**config.mk**
```make
export PLATFORM = asap7
export DESIGN_NAME = dual_issue_queue
export DESIGN_NICKNAME = d
export VERILOG_FILES = /design/src/rtl/dual_issue_queue.sv
export SDC_FILE = /design/constraint.sdc
export NUM_CORES = 1
export LEC_CHECK = 0
export BUFFER_PORTS_ARGS = -buffer_cell BUFx2_ASAP7_75t_R
export CAP_MARGIN = 30
export CORE_ASPECT_RATIO = 1.75
export CORE_UTILIZATION = 35
export CORNER = BC
export DETAILED_ROUTE_END_ITERATION = 8
export PLACE_DENSITY_LB_ADDON = 0.08
export SYNTH_ARGS = -nofsm -noshare
export SYNTH_HDL_FRONTEND = slang
export SYNTH_SLANG_ARGS = --single-unit
```
**constraint.sdc**
```tcl
# times in ps, capacitances in fF
create_clock -name dq_clk -period 690 [get_ports dq_clk]
set_clock_uncertainty 20 [all_clocks]
set_input_delay 0 -clock dq_clk [delete_from_list [all_inputs] [get_ports dq_clk]]
set_output_delay 0 -clock dq_clk [all_outputs]
set_load 2 [all_outputs]
```
**src/rtl/dual_issue_queue.sv**
```systemverilog
// dual_issue_queue: program-order FIFO taking up to two fetch entries and issuing up to two.
// Define DIQ_STALL_CNT_EN to add the saturating dq_o_single_cnt output.
`ifndef PC_WIDTH
`define PC_WIDTH 32
`endif
`ifndef IWIDTH
`define IWIDTH 32
`endif

module dual_issue_queue #(
    parameter int DEPTH = 8,
    localparam int AW = $clog2(DEPTH),
    localparam int CW = AW + 1
) (
    input  logic                 dq_clk,
    input  logic                 dq_rst,
    input  logic                 dq_i_flush,
    input  logic                 dq_i_valid_1,
    input  logic                 dq_i_valid_2,
    input  logic [`PC_WIDTH-1:0] dq_i_pc_1,
    input  logic [`PC_WIDTH-1:0] dq_i_pc_2,
    input  logic [`IWIDTH-1:0]   dq_i_instr_1,
    input  logic [`IWIDTH-1:0]   dq_i_instr_2,
    output logic                 dq_o_ready,
    input  logic                 dq_i_stall,
    output logic                 dq_o_valid_1,
    output logic                 dq_o_valid_2,
    output logic [`PC_WIDTH-1:0] dq_o_pc_1,
    output logic [`PC_WIDTH-1:0] dq_o_pc_2,
    output logic [`IWIDTH-1:0]   dq_o_instr_1,
    output logic [`IWIDTH-1:0]   dq_o_instr_2,
    output logic                 dq_o_single,
    output logic [CW-1:0]        dq_o_count
`ifdef DIQ_STALL_CNT_EN
    ,
    output logic [15:0]          dq_o_single_cnt
`endif
);

    logic [`PC_WIDTH-1:0] pc_mem  [DEPTH];
    logic [`IWIDTH-1:0]   ins_mem [DEPTH];

    logic [AW-1:0] wptr;
    logic [AW-1:0] rptr;
    logic [AW-1:0] wptr_1;
    logic [AW-1:0] rptr_1;
    logic [CW-1:0] count;
    logic [1:0]    n_push;
    logic [1:0]    n_pop;
    logic          has_1;
    logic          has_2;
    logic          blocked;

    // Destination register of an instruction; 0 means no destination.
    function automatic logic [4:0] dest_of(input logic [`IWIDTH-1:0] ins);
        logic [4:0] d;
        case (ins[31:26])
            6'h00:                      d = ins[15:11];
            6'h02, 6'h04, 6'h05, 6'h2b: d = 5'd0;
            default:                    d = ins[20:16];
        endcase
        return d;
    endfunction

    function automatic logic is_ctrl(input logic [`IWIDTH-1:0] ins);
        return ins[31:26] inside {6'h02, 6'h03, 6'h04, 6'h05};
    endfunction

    function automatic logic pair_blocked(
        input logic [`IWIDTH-1:0] old_ins,
        input logic [`IWIDTH-1:0] yng_ins
    );
        logic [4:0] d;
        d = dest_of(old_ins);
        return is_ctrl(old_ins) ||
               ((d != 5'd0) &&
                ((d == yng_ins[25:21]) || (d == yng_ins[20:16])));
    endfunction

    assign wptr_1  = wptr + AW'(1);
    assign rptr_1  = rptr + AW'(1);
    assign has_1   = count >= CW'(1);
    assign has_2   = count >= CW'(2);
    assign blocked = pair_blocked(ins_mem[rptr], ins_mem[rptr_1]);

    assign dq_o_ready   = count <= CW'(DEPTH - 2);
    assign dq_o_count   = count;
    assign dq_o_valid_1 = has_1 && !dq_i_stall;
    assign dq_o_valid_2 = has_2 && !dq_i_stall && !blocked;
    assign dq_o_single  = has_2 && !dq_i_stall && blocked;

    assign dq_o_pc_1    = dq_o_valid_1 ? pc_mem[rptr]    : '0;
    assign dq_o_instr_1 = dq_o_valid_1 ? ins_mem[rptr]   : '0;
    assign dq_o_pc_2    = dq_o_valid_2 ? pc_mem[rptr_1]  : '0;
    assign dq_o_instr_2 = dq_o_valid_2 ? ins_mem[rptr_1] : '0;

    // Slot 2 is only meaningful together with slot 1.
    always_comb begin
        n_push = 2'd0;
        if (dq_o_ready && dq_i_valid_1)
            n_push = dq_i_valid_2 ? 2'd2 : 2'd1;
    end

    assign n_pop = {1'b0, dq_o_valid_1} + {1'b0, dq_o_valid_2};

    always_ff @(posedge dq_clk) begin
        if (!dq_i_flush && (n_push != 2'd0)) begin
            pc_mem[wptr]  <= dq_i_pc_1;
            ins_mem[wptr] <= dq_i_instr_1;
            if (n_push == 2'd2) begin
                pc_mem[wptr_1]  <= dq_i_pc_2;
                ins_mem[wptr_1] <= dq_i_instr_2;
            end
        end
    end

    always_ff @(posedge dq_clk or negedge dq_rst) begin
        if (!dq_rst) begin
            wptr  <= '0;
            rptr  <= '0;
            count <= '0;
        end else if (dq_i_flush) begin
            wptr  <= '0;
            rptr  <= '0;
            count <= '0;
        end else begin
            wptr  <= wptr + AW'(n_push);
            rptr  <= rptr + AW'(n_pop);
            count <= count + CW'(n_push) - CW'(n_pop);
        end
    end

`ifdef DIQ_STALL_CNT_EN
    always_ff @(posedge dq_clk or negedge dq_rst) begin
        if (!dq_rst)
            dq_o_single_cnt <= '0;
        else if (dq_i_flush)
            dq_o_single_cnt <= '0;
        else if (dq_o_single && (dq_o_single_cnt != 16'hFFFF))
            dq_o_single_cnt <= dq_o_single_cnt + 16'd1;
    end
`endif

endmodule

```
Word level (Yosys, flattened, before mapping)
Memory sizes are Yosys's and may differ from the RTL's.
Cells that the tools add are included.
{ "word_totals": {"ff_bits": 10, "ramBits": 512, "inputBits": 134, "out_inout_bits": 136, "wordCells": 55, "n_memories": 2} }
{ "op_classes": {"addsub": 7, "n_lt_le_gt_ge": 3, "eq_ne": 8, "n_mux": 15, "reduce_logical": 17} }
{ "memory_table": {"columns": ["name", "words", "width", "rd", "rd_clocked_by_memory_dff", "wr", "line_no", "rtl"], "rows": [
  ["ins_mem", 8, 32, 2, 0, 2, "41", "logic [`IWIDTH-1:0] ins_mem [DEPTH];"],
  ["pc_mem", 8, 32, 2, 0, 2, "40", "logic [`PC_WIDTH-1:0] pc_mem [DEPTH];"]
]} }
{ "ops": {"columns": ["op", "count"], "rows": [
  ["32-bit two-way mux", 4],
  ["6-bit by 2-bit == test with 1-bit output (second input constant)", 2],
  ["6-bit by 3-bit == test with 1-bit output (second input constant)", 2],
  ["5-bit == test", 2],
  ["5-bit case mux with 2 select lines", 1],
  ["1-bit logical AND", 7],
  ["3-bit by 1-bit adder with 3-bit output (second input constant)", 2],
  ["3-bit by 2-bit adder with 3-bit output", 2],
  ["6-bit == test (second input constant)", 1],
  ["6-bit zero test", 1],
  ["3-bit two-way mux", 2],
  ["1-bit two-way mux", 5],
  ["5-bit nonzero test", 1],
  ["4-bit by 2-bit adder with 4-bit output", 1],
  ["4-bit by 1-bit greater-or-equal comparator with 1-bit output (second input constant)", 1],
  ["4-bit by 2-bit greater-or-equal comparator with 1-bit output (second input constant)", 1],
  ["4-bit by 3-bit <= comparator with 1-bit output (second input constant)", 1],
  ["2-bit two-way mux", 2],
  ["4-bit two-way mux", 1],
  ["4-bit nonzero test", 1],
  ["4-bit OR reduction", 1],
  ["4-bit by 2-bit subtractor with 4-bit output", 1],
  ["1-bit zero test", 3],
  ["1-bit by 1-bit adder with 2-bit output", 1],
  ["3 further kinds", 4]
]} }

Logic depth before layout (Yosys ltp)
Gate-level depths: netlist (run 1).
An unclocked memory read counts as a cell.
{ "logic_depth": {"word_depth": 13, "mapped_depth": 22, "mapped_depth_nobuf": 17} }

Worst setup path before layout (run 1)
OpenSTA, ideal clock, no wires.
{ "synth_path": {"path_type": "reg2reg", "startpoint": "register rptr[1]", "endpoint": "register count[2] (netlist: dq_o_count[2])", "setup_ps": 15.2, "arrival_time_ps": 467.6, "required_time_ps": 654.8, "slack_ps": 187.2, "path_stages_with_launch": 19, "n_path_buf": 5, "period_less_slack_ps": 502.8, "cell_sequence": "DFFASRHQNx1 > BUFx6f > AND2x4 > BUFx4f > AOI22x1 > AND4x1 > AND5x2 > OR2x2 > BUFx6f > OA211x2 > AND5x1 > AO32x1 > BUFx6f > AO21x2 > BUFx12f > FAx1 > FAx1 > FAx1 > NOR2x1"} }
{ "synth_between": {"elab_chain_len": 13, "elab_cells_between_ends": 22, "cone_classes": "3 x add/sub; 7 x eq/ne; 2 x mux; 9 x reduce/logical; 1 x memory"} }
{ "synth_rtl": {"columns": ["item", "line_no", "rtl"], "rows": [
  ["from (decl)", "44", "logic [AW-1:0] rptr;"],
  ["from (signal assigned)", "128", "rptr <= rptr + AW'(n_pop);"],
  ["memory read 8 x 32 bit *", null, null],
  ["6-bit by 2-bit == test with 1-bit output (tied with other cells)", "57, 66", null],
  ["4-bit OR reduction", "57", "case (ins[31:26])"],
  ["5-bit case mux with 2 select lines", "57", null],
  ["5-bit == test", "77", "((d == yng_ins[25:21]) || (d == yng_ins[20:16])));"],
  ["1-bit logical OR", "77", null],
  ["1-bit logical AND", "76", "((d != 5'd0) &&"],
  ["1-bit logical OR *", "75", "return is_ctrl(old_ins) ||"],
  ["1-bit zero test *", "89", "assign dq_o_valid_2 = has_2 && !dq_i_stall && !blocked;"],
  ["1-bit logical AND *", "89", null],
  ["1-bit by 1-bit adder with 2-bit output *", "104", "assign n_pop = {1'b0, dq_o_valid_1} + {1'b0, dq_o_valid_2};"],
  ["4-bit by 2-bit subtractor with 4-bit output *", "129", "count <= count + CW'(n_push) - CW'(n_pop);"],
  ["4-bit two-way mux *", "122", "end else if (dq_i_flush) begin"],
  ["to (signal assigned)", "129", null],
  ["to (decl)", "47", "logic [CW-1:0] count;"]
]} }
Every way passes the cells marked *; elsewhere a longest branch is shown, timed or not.

Worst setup path after layout (run 1)
{ "layout_path": {"startpoint": "register rptr[1]", "endpoint": "output dq_o_instr_2[15]"} }
{ "layout_between": {"elab_chain_len": 11, "elab_cells_between_ends": 20, "cone_classes": "1 x add/sub; 7 x eq/ne; 2 x mux; 9 x reduce/logical; 1 x memory"} }
{ "layout_rtl": {"columns": ["item", "line_no", "rtl"], "rows": [
  ["memory read 8 x 32 bit *", null, null],
  ["6-bit by 2-bit == test with 1-bit output (tied with other cells)", "57, 66", null],
  ["4-bit OR reduction", "57", null],
  ["5-bit case mux with 2 select lines", "57", null],
  ["5-bit == test", "77", null],
  ["1-bit logical OR", "77", null],
  ["1-bit logical AND", "76", null],
  ["1-bit logical OR", "75", null],
  ["1-bit zero test", "89", null],
  ["1-bit logical AND", "89", null],
  ["32-bit two-way mux *", "95", "assign dq_o_instr_2 = dq_o_valid_2 ? ins_mem[rptr_1] : '0;"],
  ["to (decl)", "31", "output logic [`IWIDTH-1:0] dq_o_instr_2,"]
]} }
Marked as above.

==> summary.md, run 1 <==
| Metric | Value |
|---|---|
| Status | `complete, but fails checks` |
| Violated checks | `setup timing` |
| Most frequent CP cell | `BUFx6f` |
| Top post-synthesis cells by area | `DFFHQNx1, AO221x1, NOR2x1` |
| Req. time, crit path | `670 ps` |
| Share of cells above drive strength 1 | `0.4328` |
| Min Tclk post-route | `723.6 ps` |
| Hold Crit Class | `in2reg` |
| H-tree levels | `1` |
| PnR worst setup slack | `-33.58 ps` |
| TritonCTS Buffers | `28` |
| First-pass GRT wire length | `25050 um` |
| Most frequent cell after synthesis | `NOR2x1` |
| Post-synthesis area per instance | `0.1273 um^2` |
| CTS tree | `built` |
| Worst-Skew Late Latency | `75 ps` |
| Tightest Pin Transition | `220.1 ps` |
| WP buf/inv | `5` |
| Register area share after synthesis | `0.3352` |
| Crit. End Element | `output port` |
| Drt first pass iters | `5` |
| Antenna cells | `0` |
| Most used flip-flop cell after synthesis | `DFFHQNx1` |
| Pin count of the biggest net entering global routing | `128` |
| Synth top area share | `0.3269` |
| Setup CP Type | `reg2out` |
| Final-layout fill cell count | `6786` |
| Post-synth ARST share | `0.01916` |
| Worst-path fanout max | `98` |
| Synth warn | `1` |
| Setup-failing EPs final | `41` |
| Fin. max-slew vios | `0` |
| Std-Cell Rows | `176` |
| Final wirelength | `18460 um` |
| Starting Density | `0.3525` |
| Leakage | `343.5 nW` |
| Worst-path clk slew | `16 ps` |
| Post-Syn Area | `456.7 um^2` |
| Port bufs | `269` |
| Detailed-route via count | `44750` |
| Register area | `153.1 um^2` |
| Routed len/inst | `3.526 um` |
| Post-synth cell types | `48` |
| GRT Total Usage | `0.1418` |
| Area of the core | `1296 um^2` |
| Fin crit share | `1.049` |
| Root Buffer | `BUFx16f` |
| Antenna Nets Post-Route | `0` |
| Setup TNS Final | `-774.5 ps` |
| Crit-path max cell delay | `62 ps` |
| Syn Inst Count | `3587` |
| Slowest-stage cell, CP | `OA211x2` |
| Die extent in x | `29.31 um` |
| Hold Startpoint | `dq_i_instr_2[27]` |
| DRC violations left | `0` |
| CP startpoint | `rptr[1]` |
| Routability cong. | `0.6115` |
| Die area | `1459 um^2` |
| Overflow after GRT | `0` |
| Max-cap violation count | `0` |
| Max Buffers Root-to-Sink | `3` |
| Commonest cells in the netlist | `NOR2x1, AO221x1, DFFHQNx1, BUFx2, OA211x2` |
| CP Cell Sequence | `BUFx6f > BUFx12f > NAND2x2 > BUFx6f > OAI22x1 > OR4x1 > AND2x2 > AOI211x1 > AND4x1 > AO32x1 > AO21x2 > INVx6 > OA211x2 > BUFx2` |
| Clk sinks | `522` |
| # nets final | `4912` |
| Die height | `49.79 um` |
| Maximum operating frequency | `1382 MHz` |
| Power Density | `14740 nW/um^2` |
| RR Startpoint | `rptr[1]` |
| Hold Fails Final Rpt | `0` |
| Vias in the first global route | `37980` |
| Layout Utilization | `0.4418` |
| Crit path arrival time | `704 ps` |
| Dpl hpwl | `10320 um` |
| Area of the multi-input gates | `265.1 um^2` |
| Synth area leader | `DFFHQNx1` |
| Area delta synth->final | `25.35%` |
| I/O Pins | `270` |
| Flops & latches, synth | `522` |
| Max rail drop VDD | `0.007428 V` |
| DR vias/cell | `8.548` |
| Relative slew slack | `0.3122` |
| Top delay family on crit path | `compound AO/OA/AOI/OAI gates` |
| Startpoint types | `register` |
| 1st-iter DRT viols | `2026` |
==> layer usage <==
metal  vias up  global-route usage  wire length (um)
M7           -                   0                 0
M6           2                   0                 0
M5           4             0.02011               365
M4         331             0.02526              2043
M3        3941              0.3257              9850
M2       24890              0.3085              6199
M1       15580                   -                 -
==> cell type report <==
class,count,share of cell area
Clock inverter,4,0.001426
Timing Repair Buffer,1512,0.1984
Tap cell,441,0.02246
Inverter,255,0.01984
Clock buffer,45,0.02671
Multi-Input combinational cell,2446,0.4630
Tie cell,10,0.0007640
Sequential cell,522,0.2674
==> power breakdown <==
group | internal (W) | switching [W] | total [W]
clock network | 0.000662 | 0.000445 | 0.00111
logic | 0.00249 | 0.00218 | 0.00467
registers | 0.00210 | 0.000567 | 0.00267
total | 0.00525 | 0.00319 | 0.00844
==> flip-flops by register name (all words and copies together), names as in the netlist <==
register    cells
dq_o_count      4
wptr            3
pc_mem        256
rptr            3
ins_mem       256
==> cells by family (layout without fill, tap and decap cells) <==
logic type	after synthesis	count (layout)	synth area share
flip-flops	522	522	0.3352
AND/OR/NAND/NOR	1330	1330	0.2581
buffers and inverters	618	1816	0.08501
AO/OA/AOI/OAI	1108	1108	0.3186
other	1	10	0.00009576
XOR/XNOR	4	4	0.001405
adder cells (fa/ha/maj)	4	4	0.001628
==> what timing repair did <==
item                                   4_1_cts  5_1_grt
endpoints found under the hold margin      532      212
setup endpoints to repair                    0       52
gates resized for setup                      0        3
hold buffers                               814      356
setup buffers                                0        3
==> per-stage QoR <==
stage	power (W)	hold WS [ps]	cells	area (um^2)	worst slack, ps
floorplan	0.006151	-36.90	3596	457.1	187.2
global placement	0.006859	-16.15	4009	469.4	61.12
detailed placement	0.006869	-16.25	4011	470.1	62.14
CTS	0.008263	-76.26	4874	545.5	0.6972
global route	0.008661	-1.160	5235	572.5	-31.36
finish	0.008441	2.282	5235	572.5	-33.58
==> worst reg2reg max path: cells and delay by family (launching register included) <==
family	cells	stage delay [ps]
buffers and inverters	6	194
adders and majority gates	3	119
AOI/OAI and AO/OA	4	136
and+or+nand+nor	5	170
DFF	1	52
==> cells in the final DEF, fill, tap and decap left out, drive strengths merged, types with 4 or more instances in the layout <==
master	n
DFFASRHQN	10
AOI22	13
NAND2	279
AND3	136
OR3	208
OAI22	53
OAI21	20
AO221	520
NAND3	4
AO21	95
NOR2	533
DFFHQN	512
AOI211	6
AOI21	16
TIEHI	10
OR4	21
AND2	97
OA21	10
AND4	28
INV	257
OA211	329
BUF	1557
OR2	20
AO22	12
OA22	23
==> path summary, 6_finish.rpt <==
check / to / slack, ps / cells past startpoint
max: dq_o_instr_2[15] / -34 / 14
max in group asynchronous: rptr[0] / 615 / 10
min in group asynchronous: dq_o_count[3] / 11 / 10
min: ins_mem[5][27] / 2 / 8
max reg2reg: dq_o_count[2] / -14 / 18
min reg2reg: pc_mem[1][21] / 32 / 2
Power figures use the tool's default switching activity.
==> run 2, diff against run 1 <==
--- a/config.mk
+++ b/config.mk
@@ -5,13 +5,14 @@
 export SDC_FILE = /design/constraint.sdc
 export NUM_CORES = 1
 export LEC_CHECK = 0
+export ABC_AREA = 1
 export BUFFER_PORTS_ARGS = -buffer_cell BUFx2_ASAP7_75t_R
 export CAP_MARGIN = 30
 export CORE_ASPECT_RATIO = 1.75
 export CORE_UTILIZATION = 35
 export CORNER = BC
 export DETAILED_ROUTE_END_ITERATION = 8
-export PLACE_DENSITY_LB_ADDON = 0.08
+export PLACE_DENSITY = 0.52
 export SYNTH_ARGS = -nofsm -noshare
 export SYNTH_HDL_FRONTEND = slang
 export SYNTH_SLANG_ARGS = --single-unit
==> run 2 against run 1 <==
The flow finishes with violations (hold timing, setup timing). Global-route usage decreased by 0.11 points. Cell count rose by 5.2%. Utilization up 0.096 points. Wire length rose by 0.30%. Critical path depth grew 2. Hold slack got worse by 2.4 ps. Sequential power is 20% lower. Via count rose by 2.1%. Area after synthesis increased by 1.7%. Flip-flop and latch count stayed put. Non-clock buffer count is 41 higher. Register-to-register slack gained 5 ps.
==> summary.md, run 2 <==
| Metric | Value |
|---|---|
| Status | `complete, but fails checks (unchanged)` |
| Violated checks | `hold timing, setup timing (was setup timing)` |
| H-tree levels | `1 (unchanged)` |
| Share of cells above drive strength 1 | `0.4659 (was 0.4328)` |
| CP startpoint | `rptr[1] (unchanged)` |
| Layout Utilization | `0.4428 (was 0.4418)` |
| I/O Pins | `270 (unchanged)` |
| First-pass GRT wire length | `25070 um (was 25050 um)` |
| Worst Setup EP | `dq_o_pc_2[24] (was dq_o_instr_2[15])` |
| Drt first pass iters | `5 (unchanged)` |
| Pin count of the biggest net entering global routing | `120 (was 128)` |
| Overflow after GRT | `0 (unchanged)` |
| Leakage | `349.6 nW (was 343.5 nW)` |
| Tightest Pin Transition | `306.2 ps (was 220.1 ps)` |
| Hold Fails Final Rpt | `1 (was 0)` |
| Net Sw Power | `0.002815 W (was 0.003190 W)` |
| Placed instance count | `4236 (was 4011)` |
| Vias in the first global route | `38160 (was 37980)` |
| Hold Crit Class | `in2reg (unchanged)` |
| Post-synth ARST share | `0.01916 (unchanged)` |
| Relative slew slack | `0.04303 (was 0.3122)` |
| Design Area, Final | `584.9 um^2 (was 572.5 um^2)` |
| Min Tclk post-route | `730.0 ps (was 723.6 ps)` |
| Synth area leader | `DFFHQNx1 (unchanged)` |
| GRT Total Usage | `0.1407 (was 0.1418)` |
| Most frequent cell after synthesis | `AO221x1 (was NOR2x1)` |
| Final wirelength | `18510 um (was 18460 um)` |
| Power Density | `12640 nW/um^2 (was 14740 nW/um^2)` |
| Port bufs | `269 (unchanged)` |
| Int Pwr | `0.004579 W (was 0.005250 W)` |
| Max Buffers Root-to-Sink | `3 (unchanged)` |
| Die extent in x | `29.54 um (was 29.31 um)` |
| Area of the core | `1321 um^2 (was 1296 um^2)` |
| TritonCTS Buffers | `28 (unchanged)` |
| 1st-iter DRT viols | `1793 (was 2026)` |
| Switching Fraction | `0.3807 (was 0.3780)` |
| Routability cong. | `0.5804 (was 0.6115)` |
| CTS tree | `built (unchanged)` |
| RSZ-0062 raised after global routing | `false` |
| Worst-path clk slew | `15 ps (was 16 ps)` |
| Finished Layout Cells | `5509 (was 5235)` |
| Worst-Skew Late Latency | `77 ps (was 75 ps)` |
| Startpoint types | `register (unchanged)` |
| Dpl hpwl | `10250 um (was 10320 um)` |
| Commonest cells after routing, fill and taps aside | `BUFx2, AO221x1, INVx1 (was BUFx2, NOR2x1, AO221x1)` |
| Fin crit share | `1.058 (was 1.049)` |
| Req. time, crit path | `670 ps (about the same)` |
| Worst-path fanout max | `90 (was 98)` |
| WHS | `-0.1570 ps (was 2.282 ps)` |
| Area delta synth->final | `25.87% (was 25.35%)` |
| Setup CP Type | `reg2out (unchanged)` |
| Commonest cells in the netlist | `AO221x1, INVx1, DFFHQNx1, BUFx2, NOR2x1 (was NOR2x1, AO221x1, DFFHQNx1, BUFx2, OA211x2)` |
| Register area share after synthesis | `0.3295 (was 0.3352)` |
| Setup TNS Final | `-498.3 ps (was -774.5 ps)` |
| Antenna Nets Post-Route | `0 (unchanged)` |
| Max-cap violation count | `0 (unchanged)` |
| Maximum operating frequency | `1370 MHz (was 1382 MHz)` |
| Detailed-route via count | `45700 (was 44750)` |
| Synth warn | `1 (unchanged)` |
| Antenna cells | `0 (unchanged)` |
| Post-synthesis area per instance | `0.1225 um^2 (was 0.1273 um^2)` |
| Top post-synthesis cells by area | `DFFHQNx1, AO221x1, NOR2x1 (unchanged)` |
| Routed len/inst | `3.361 um (was 3.526 um)` |
| Crit path arrival time | `710 ps (was 704 ps)` |
| RR Startpoint | `rptr[1] (unchanged)` |
| Max rail drop VDD | `0.005640 V (was 0.007428 V)` |
| Reg2reg end | `dq_o_count[2] (unchanged)` |
| PnR worst setup slack | `-39.96 ps (was -33.58 ps)` |
| Root Buffer | `BUFx16f (unchanged)` |
| Post-Syn Area | `464.7 um^2 (was 456.7 um^2)` |
| Post-synth cell types | `41 (was 48)` |
| Worst R2R Path Depth | `19 (was 18)` |
| Starting Density | `0.3518 (was 0.3525)` |
| # nets final | `5180 (was 4912)` |
| DP Area | `479.7 um^2 (was 470.1 um^2)` |
| DRC violations left | `0 (unchanged)` |
| Flops & latches, synth | `522 (unchanged)` |
| Die height | `50.20 um (was 49.79 um)` |
| Combinational fraction of design power | `0.567 (was 0.553)` |
| Most used flip-flop cell after synthesis | `DFFHQNx1 (unchanged)` |
| DR vias/cell | `8.296 (was 8.548)` |
| Synth top area share | `0.3213 (was 0.3269)` |
| Sequential power share | `0.290 (was 0.316)` |
| Crit. End Element | `output port (unchanged)` |
| Setup-failing EPs final | `28 (was 41)` |
| Die area | `1483 um^2 (was 1459 um^2)` |
| Syn Inst Count | `3794 (was 3587)` |
| Std-Cell Rows | `178 (was 176)` |
| Fin. max-slew vios | `0 (unchanged)` |
| Clk network pwr share | `0.143 (was 0.131)` |
| Clk sinks | `522 (unchanged)` |
| Reg2reg setup slack | `-9 ps (was -14 ps)` |
| Commonest non-fill, non-tap cell in the layout | `BUFx2 (unchanged)` |
-- run 2: timing repair --
item / CTS / global route
endpoints found under the setup margin: 22 / 53
hold buffers: 862 / 347
setup buffers: 3 / 9
endpoints found under the hold margin: 532 / 202
resized for setup: 2 / 2
pin swaps: 2 / 1
gates cloned: 1 / 0
-- run 2: routing by layer --
| metal | global-route usage | routed length, um | vias up | share of wire |
|---|---|---|---|---|
| M1 | - | - | 15960 | - |
| M2 | 0.3120 | 6280 | 25590 | 0.34 |
| M3 | 0.3111 | 9585 | 3779 | 0.52 |
| M4 | 0.02768 | 2134 | 372 | 0.12 |
| M5 | 0.02684 | 513 | 0 | 0.028 |
| M6 | 0 | 0 | 0 | 0 |
| M7 | 0 | 0 | - | 0 |
-- run 2: kinds of logic after synthesis --
| kind of cell | share of synthesized area |
|---|---|
| fa+ha+maj | 0.001318 |
| other cells | 0.00009413 |
| simple gates | 0.1846 |
| flops | 0.3295 |
| xor+xnor | 0.004173 |
| compound gates | 0.3672 |
| buf+inv | 0.1132 |
-- run 2: worst min path at each step --
stage | depth (start not counted) | slack (ps) | to | from
final | 6 | -0.2 | rptr[0] | dq_i_stall
after global routing | 8 | -2 | ins_mem[4][31] | dq_i_instr_1[31]
after CTS | 2 | -77 | ins_mem[2][15] | dq_i_instr_2[15]
after detailed placement | 1 | -15 | rptr[0] | dq_rst
after global placement | 1 | -15 | rptr[0] | dq_rst
after floorplan | 0 | -37 | dq_o_count[0] | dq_rst
-- run 2: worst max-delay path, cell delays in order (launching register included) --
cell,delay [ps]
DFFASRHQNx1,70
INVx11,21
BUFx4f,60
AO21x1,30
AO21x1,16
AO21x1,15
AND2x2,19
OAI21x1,16
XOR2x2,28
NAND3x1,8
NAND2x1,11
AOI21x1,24
NAND2x2,32
INVx3,30
BUFx3,37
OA211x2,49
BUFx2,17
-- run 2: layout make-up --
| class | count | area, um^2 |
|---|---|---|
| fillers | 7149 | 736.1 |
| multi-input cells | 2318 | 259.7 |
| clock buffers | 38 | 13.33 |
| flip-flops and latches | 522 | 153.1 |
| tie cells | 10 | 0.4374 |
| clock inverters | 12 | 2.114 |
| repair buffers | 1553 | 116.1 |
| inverters | 610 | 27.03 |
| well taps | 446 | 13.01 |
-- run 2: stage by stage --
step	setup slack, ps	hold WS [ps]	total power [W]
finish	-39.96	-0.1570	0.007394
detailed placement	62.23	-14.72	0.005916
CTS	14.93	-76.89	0.007200
global placement	72.45	-14.84	0.005920
global route	17.13	-1.514	0.007568
floorplan	209.2	-36.90	0.005177
-- run 2: power groups by stage --
stage          sequential (W)  combinational [W]  clock [W]
2_1_floorplan         0.00216            0.00302          0
3_3_place_gp          0.00219            0.00373          0
3_5_place_dp          0.00219            0.00373          0
4_1_cts               0.00215            0.00400    0.00106
5_1_grt               0.00216            0.00432    0.00109
6_report              0.00214            0.00419    0.00106
==> run 3, diff against run 2 <==
--- a/config.mk
+++ b/config.mk
@@ -12,7 +12,8 @@
 export CORE_UTILIZATION = 35
 export CORNER = BC
 export DETAILED_ROUTE_END_ITERATION = 8
-export PLACE_DENSITY = 0.52
+export PLACE_DENSITY = 0.54
+export SKIP_CTS_REPAIR_TIMING = 1
 export SYNTH_ARGS = -nofsm -noshare
 export SYNTH_HDL_FRONTEND = slang
 export SYNTH_SLANG_ARGS = --single-unit
==> constraint.sdc (replaced) <==
# times in ps, capacitances in fF
create_clock -name dq_clk -period 620 [get_ports dq_clk]
set_clock_uncertainty 20 [all_clocks]
set_input_delay 0 -clock dq_clk [delete_from_list [all_inputs] [get_ports dq_clk]]
set_output_delay 0 -clock dq_clk [all_outputs]
set_load 2 [all_outputs]
==> run 3 against run 2 <==
The run ends with hold timing, slew limit unresolved. Sequential power is 11% higher. Design area decreased by 4.1%. Clock power up 9%. Largest cell class unchanged. Count of clock-buffer cells in the layout is the same. Critical path depth increased by 4. First-iteration DRC count is 2.2% higher. Critical endpoint is now dq_o_instr_2[29]. Wire length down 5.1%.
==> summary.md, run 3 (synthesized netlist as in run 2, its figures left out) <==
| Metric | Value |
|---|---|
| I/O Pins | `270 (unchanged)` |
| Routed len/inst | `3.396 um (was 3.361 um)` |
| Maximum operating frequency | `1646 MHz` |
| Crit-path max cell delay | `47 ps (was 70 ps)` |
| DR WL M4 | `1916 um (was 2134 um)` |
| Slowest-stage cell, CP | `DFFASRHQNx1 (unchanged)` |
| GRT Total Usage | `0.1301 (was 0.1407)` |
| Dpl hpwl | `10140 um (was 10250 um)` |
| Clk sinks | `522 (unchanged)` |
| Worst R2R Path Depth | `21 (was 19)` |
| WHS Path Cells | `2 (was 6)` |
| Commonest non-fill, non-tap cell in the layout | `BUFx2 (unchanged)` |
| H-tree levels | `1 (unchanged)` |
| Final wirelength | `17580 um (was 18510 um)` |
| Commonest cells after routing, fill and taps aside | `BUFx2, AO221x1, INVx1 (unchanged)` |
| WP buf/inv | `5 (unchanged)` |
| Violated checks | `hold timing, slew limit (was hold timing, setup timing)` |
| Fin. max-slew vios | `72 (was 0)` |
| Final-layout fill cell count | `7118 (was 7149)` |
| Antenna cells | `0 (unchanged)` |
| WHS | `-67.58 ps (was -0.1570 ps)` |
| Worst-path clk slew | `23 ps (was 15 ps)` |
| Max rail drop VDD | `0.005462 V (was 0.005640 V)` |
| Leakage | `336.6 nW (was 349.6 nW)` |
| Drt first pass iters | `5 (unchanged)` |
| Overflow after GRT | `0 (unchanged)` |
| # nets final | `4845 (was 5180)` |
| Area of the core | `1321 um^2 (unchanged)` |
| Routability cong. | `0.5797 (was 0.5804)` |
| Finished Layout Cells | `5175 (was 5509)` |
| Placed instance count | `4251 (was 4236)` |
| Req. time, crit path | `600 ps (was 670 ps)` |
| Starting Density | `0.3518 (unchanged)` |
| RSZ-0062 raised after global routing | `false (unchanged)` |
| PnR worst setup slack | `12.29 ps (was -39.96 ps)` |
| Routed wl M3 | `9171 um (was 9585 um)` |
| Hold Fails Final Rpt | `194 (was 1)` |
| Setup CP Type | `reg2out (unchanged)` |
| Worst-path fanout max | `54 (was 90)` |
| Max-cap violation count | `0 (unchanged)` |
| Port bufs | `269 (unchanged)` |
| Setup TNS Final | `0 ps (was -498.3 ps)` |
| Std-Cell Rows | `178 (unchanged)` |
| Status | `complete, but fails checks (unchanged)` |
| Share of cells above drive strength 1 | `0.4284 (was 0.4659)` |
| Die extent in x | `29.54 um (unchanged)` |
| Tightest Pin Transition | `370.3 ps (was 306.2 ps)` |
| Detailed-route via count | `43640 (was 45700)` |
| DRC violations left | `0 (unchanged)` |
| Fin crit share | `0.9802` |
| First-pass GRT wire length | `23100 um (was 25070 um)` |
| Vias in the first global route | `33680 (was 38160)` |
| Routed M2 length | `6080 um (was 6280 um)` |
| Antenna Nets Post-Route | `0 (unchanged)` |
| Top sig layer | `M6 (was M5)` |
| Pin count of the biggest net entering global routing | `122 (was 120)` |
| Max Buffers Root-to-Sink | `3 (unchanged)` |
| Root Buffer | `BUFx16f (unchanged)` |
| TritonCTS Buffers | `27 (was 28)` |
| Most frequent CP cell | `NAND2x1 (was AO21x1)` |
| Hold Crit Class | `in2reg (unchanged)` |
| Min Tclk post-route | `607.7 ps` |
| Relative slew slack | `-0.1570 (was 0.04303)` |
| DP Worst Slack | `41.17 ps (was 62.23 ps)` |
| Die area | `1483 um^2 (unchanged)` |
| Crit. End Element | `output port (unchanged)` |
| Worst-Skew Late Latency | `73 ps (was 77 ps)` |
| CTS tree | `built (unchanged)` |
| Register area | `153.1 um^2 (unchanged)` |
| CP Cell Sequence | `BUFx6f > AOI21x1 > OAI21x1 > NAND2x1 > NAND2x1 > INVx1 > NOR2x2 > NAND2x1 > NAND3x2 > OAI21x1 > XNOR2x2 > NOR2x1 > NAND3x1 > NAND2x1 > AOI21x1 > NAND2x2 > INVx3 > BUFx6f > OA211x2 > BUFx2 (was INVx11 > BUFx4f > AO21x1 > AO21x1 > AO21x1 > AND2x2 > OAI21x1 > XOR2x2 > NAND3x1 > NAND2x1 > AOI21x1 > NAND2x2 > INVx3 > BUFx3 > OA211x2 > BUFx2)` |
| Area delta synth->final | `20.65% (was 25.87%)` |
| Crit path arrival time | `588 ps (was 710 ps)` |
| Power Density | `14350 nW/um^2 (was 12640 nW/um^2)` |
| CP Depth | `20 (was 16)` |
| DR vias/cell | `8.432 (was 8.296)` |
| Area of the multi-input gates | `259.6 um^2 (was 259.7 um^2)` |
| Layout Utilization | `0.4244 (was 0.4428)` |
| Top delay family on crit path | `simple AND/OR/NAND/NOR gates (was buffers and inverters)` |
| Die height | `50.20 um (unchanged)` |
| 1st-iter DRT viols | `1832 (was 1793)` |
| Setup-failing EPs final | `0 (was 28)` |
| Startpoint types | `register (unchanged)` |
-- run 3: changes by cell type in the layout (fill, tap and decap cells not counted), moves of 2 or more --
cell    delta
INVx6      -3
BUFx12     +4
BUFx2    -344
INVx4      +2
BUFx24     -2
INVx3      -3
INVx5      +4
BUFx3      +4
BUFx6f     +6
BUFx4f     -3
-- run 3: final timing paths --
kind | from | end | slack, ps
min reg2reg | pc_mem[5][7] | pc_mem[5][7] | 28
max | rptr[2] | dq_o_instr_2[29] | 12
max in group asynchronous | dq_rst | wptr[2] | 557
min | dq_i_instr_1[11] | ins_mem[3][11] | -68
min in group asynchronous | dq_rst | rptr[2] | 4
max reg2reg | rptr[2] | dq_o_count[2] | 37
-- run 3: routing by layer --
metal  vias to the layer above  track usage
M1                       15290            -
M2                       24510       0.2926
M3                        3501       0.2862
M4                         342      0.02786
M5                           2      0.02014
M6                           0            0
M7                           -            0
-- run 3: power breakdown --
part | total [W] | switching (W) | internal (W)
combinational | 0.00451 | 0.00230 | 0.00221
clock | 0.00116 | 0.000505 | 0.000651
sequential | 0.00238 | 0.000255 | 0.00213
total | 0.00805 | 0.00306 | 0.00499
-- run 3: through the flow --
stage          total power [W]  cell area (um^2)
2_1_floorplan         0.005762             465.1
3_3_place_gp          0.006556             480.2
3_5_place_dp          0.006568             481.8
4_1_cts               0.007690             496.6
5_1_grt               0.008237             560.6
6_report              0.008046             560.6
-- run 3: cell type report --
class | instances | share of cell area
multi-input cells | 2317 | 0.4631
flip-flops and latches | 522 | 0.2731
repair buffers | 1220 | 0.1652
inverters | 610 | 0.04819
clock buffers | 38 | 0.02356
well taps | 446 | 0.02320
clock inverters | 12 | 0.002887
tie cells | 10 | 0.0007802
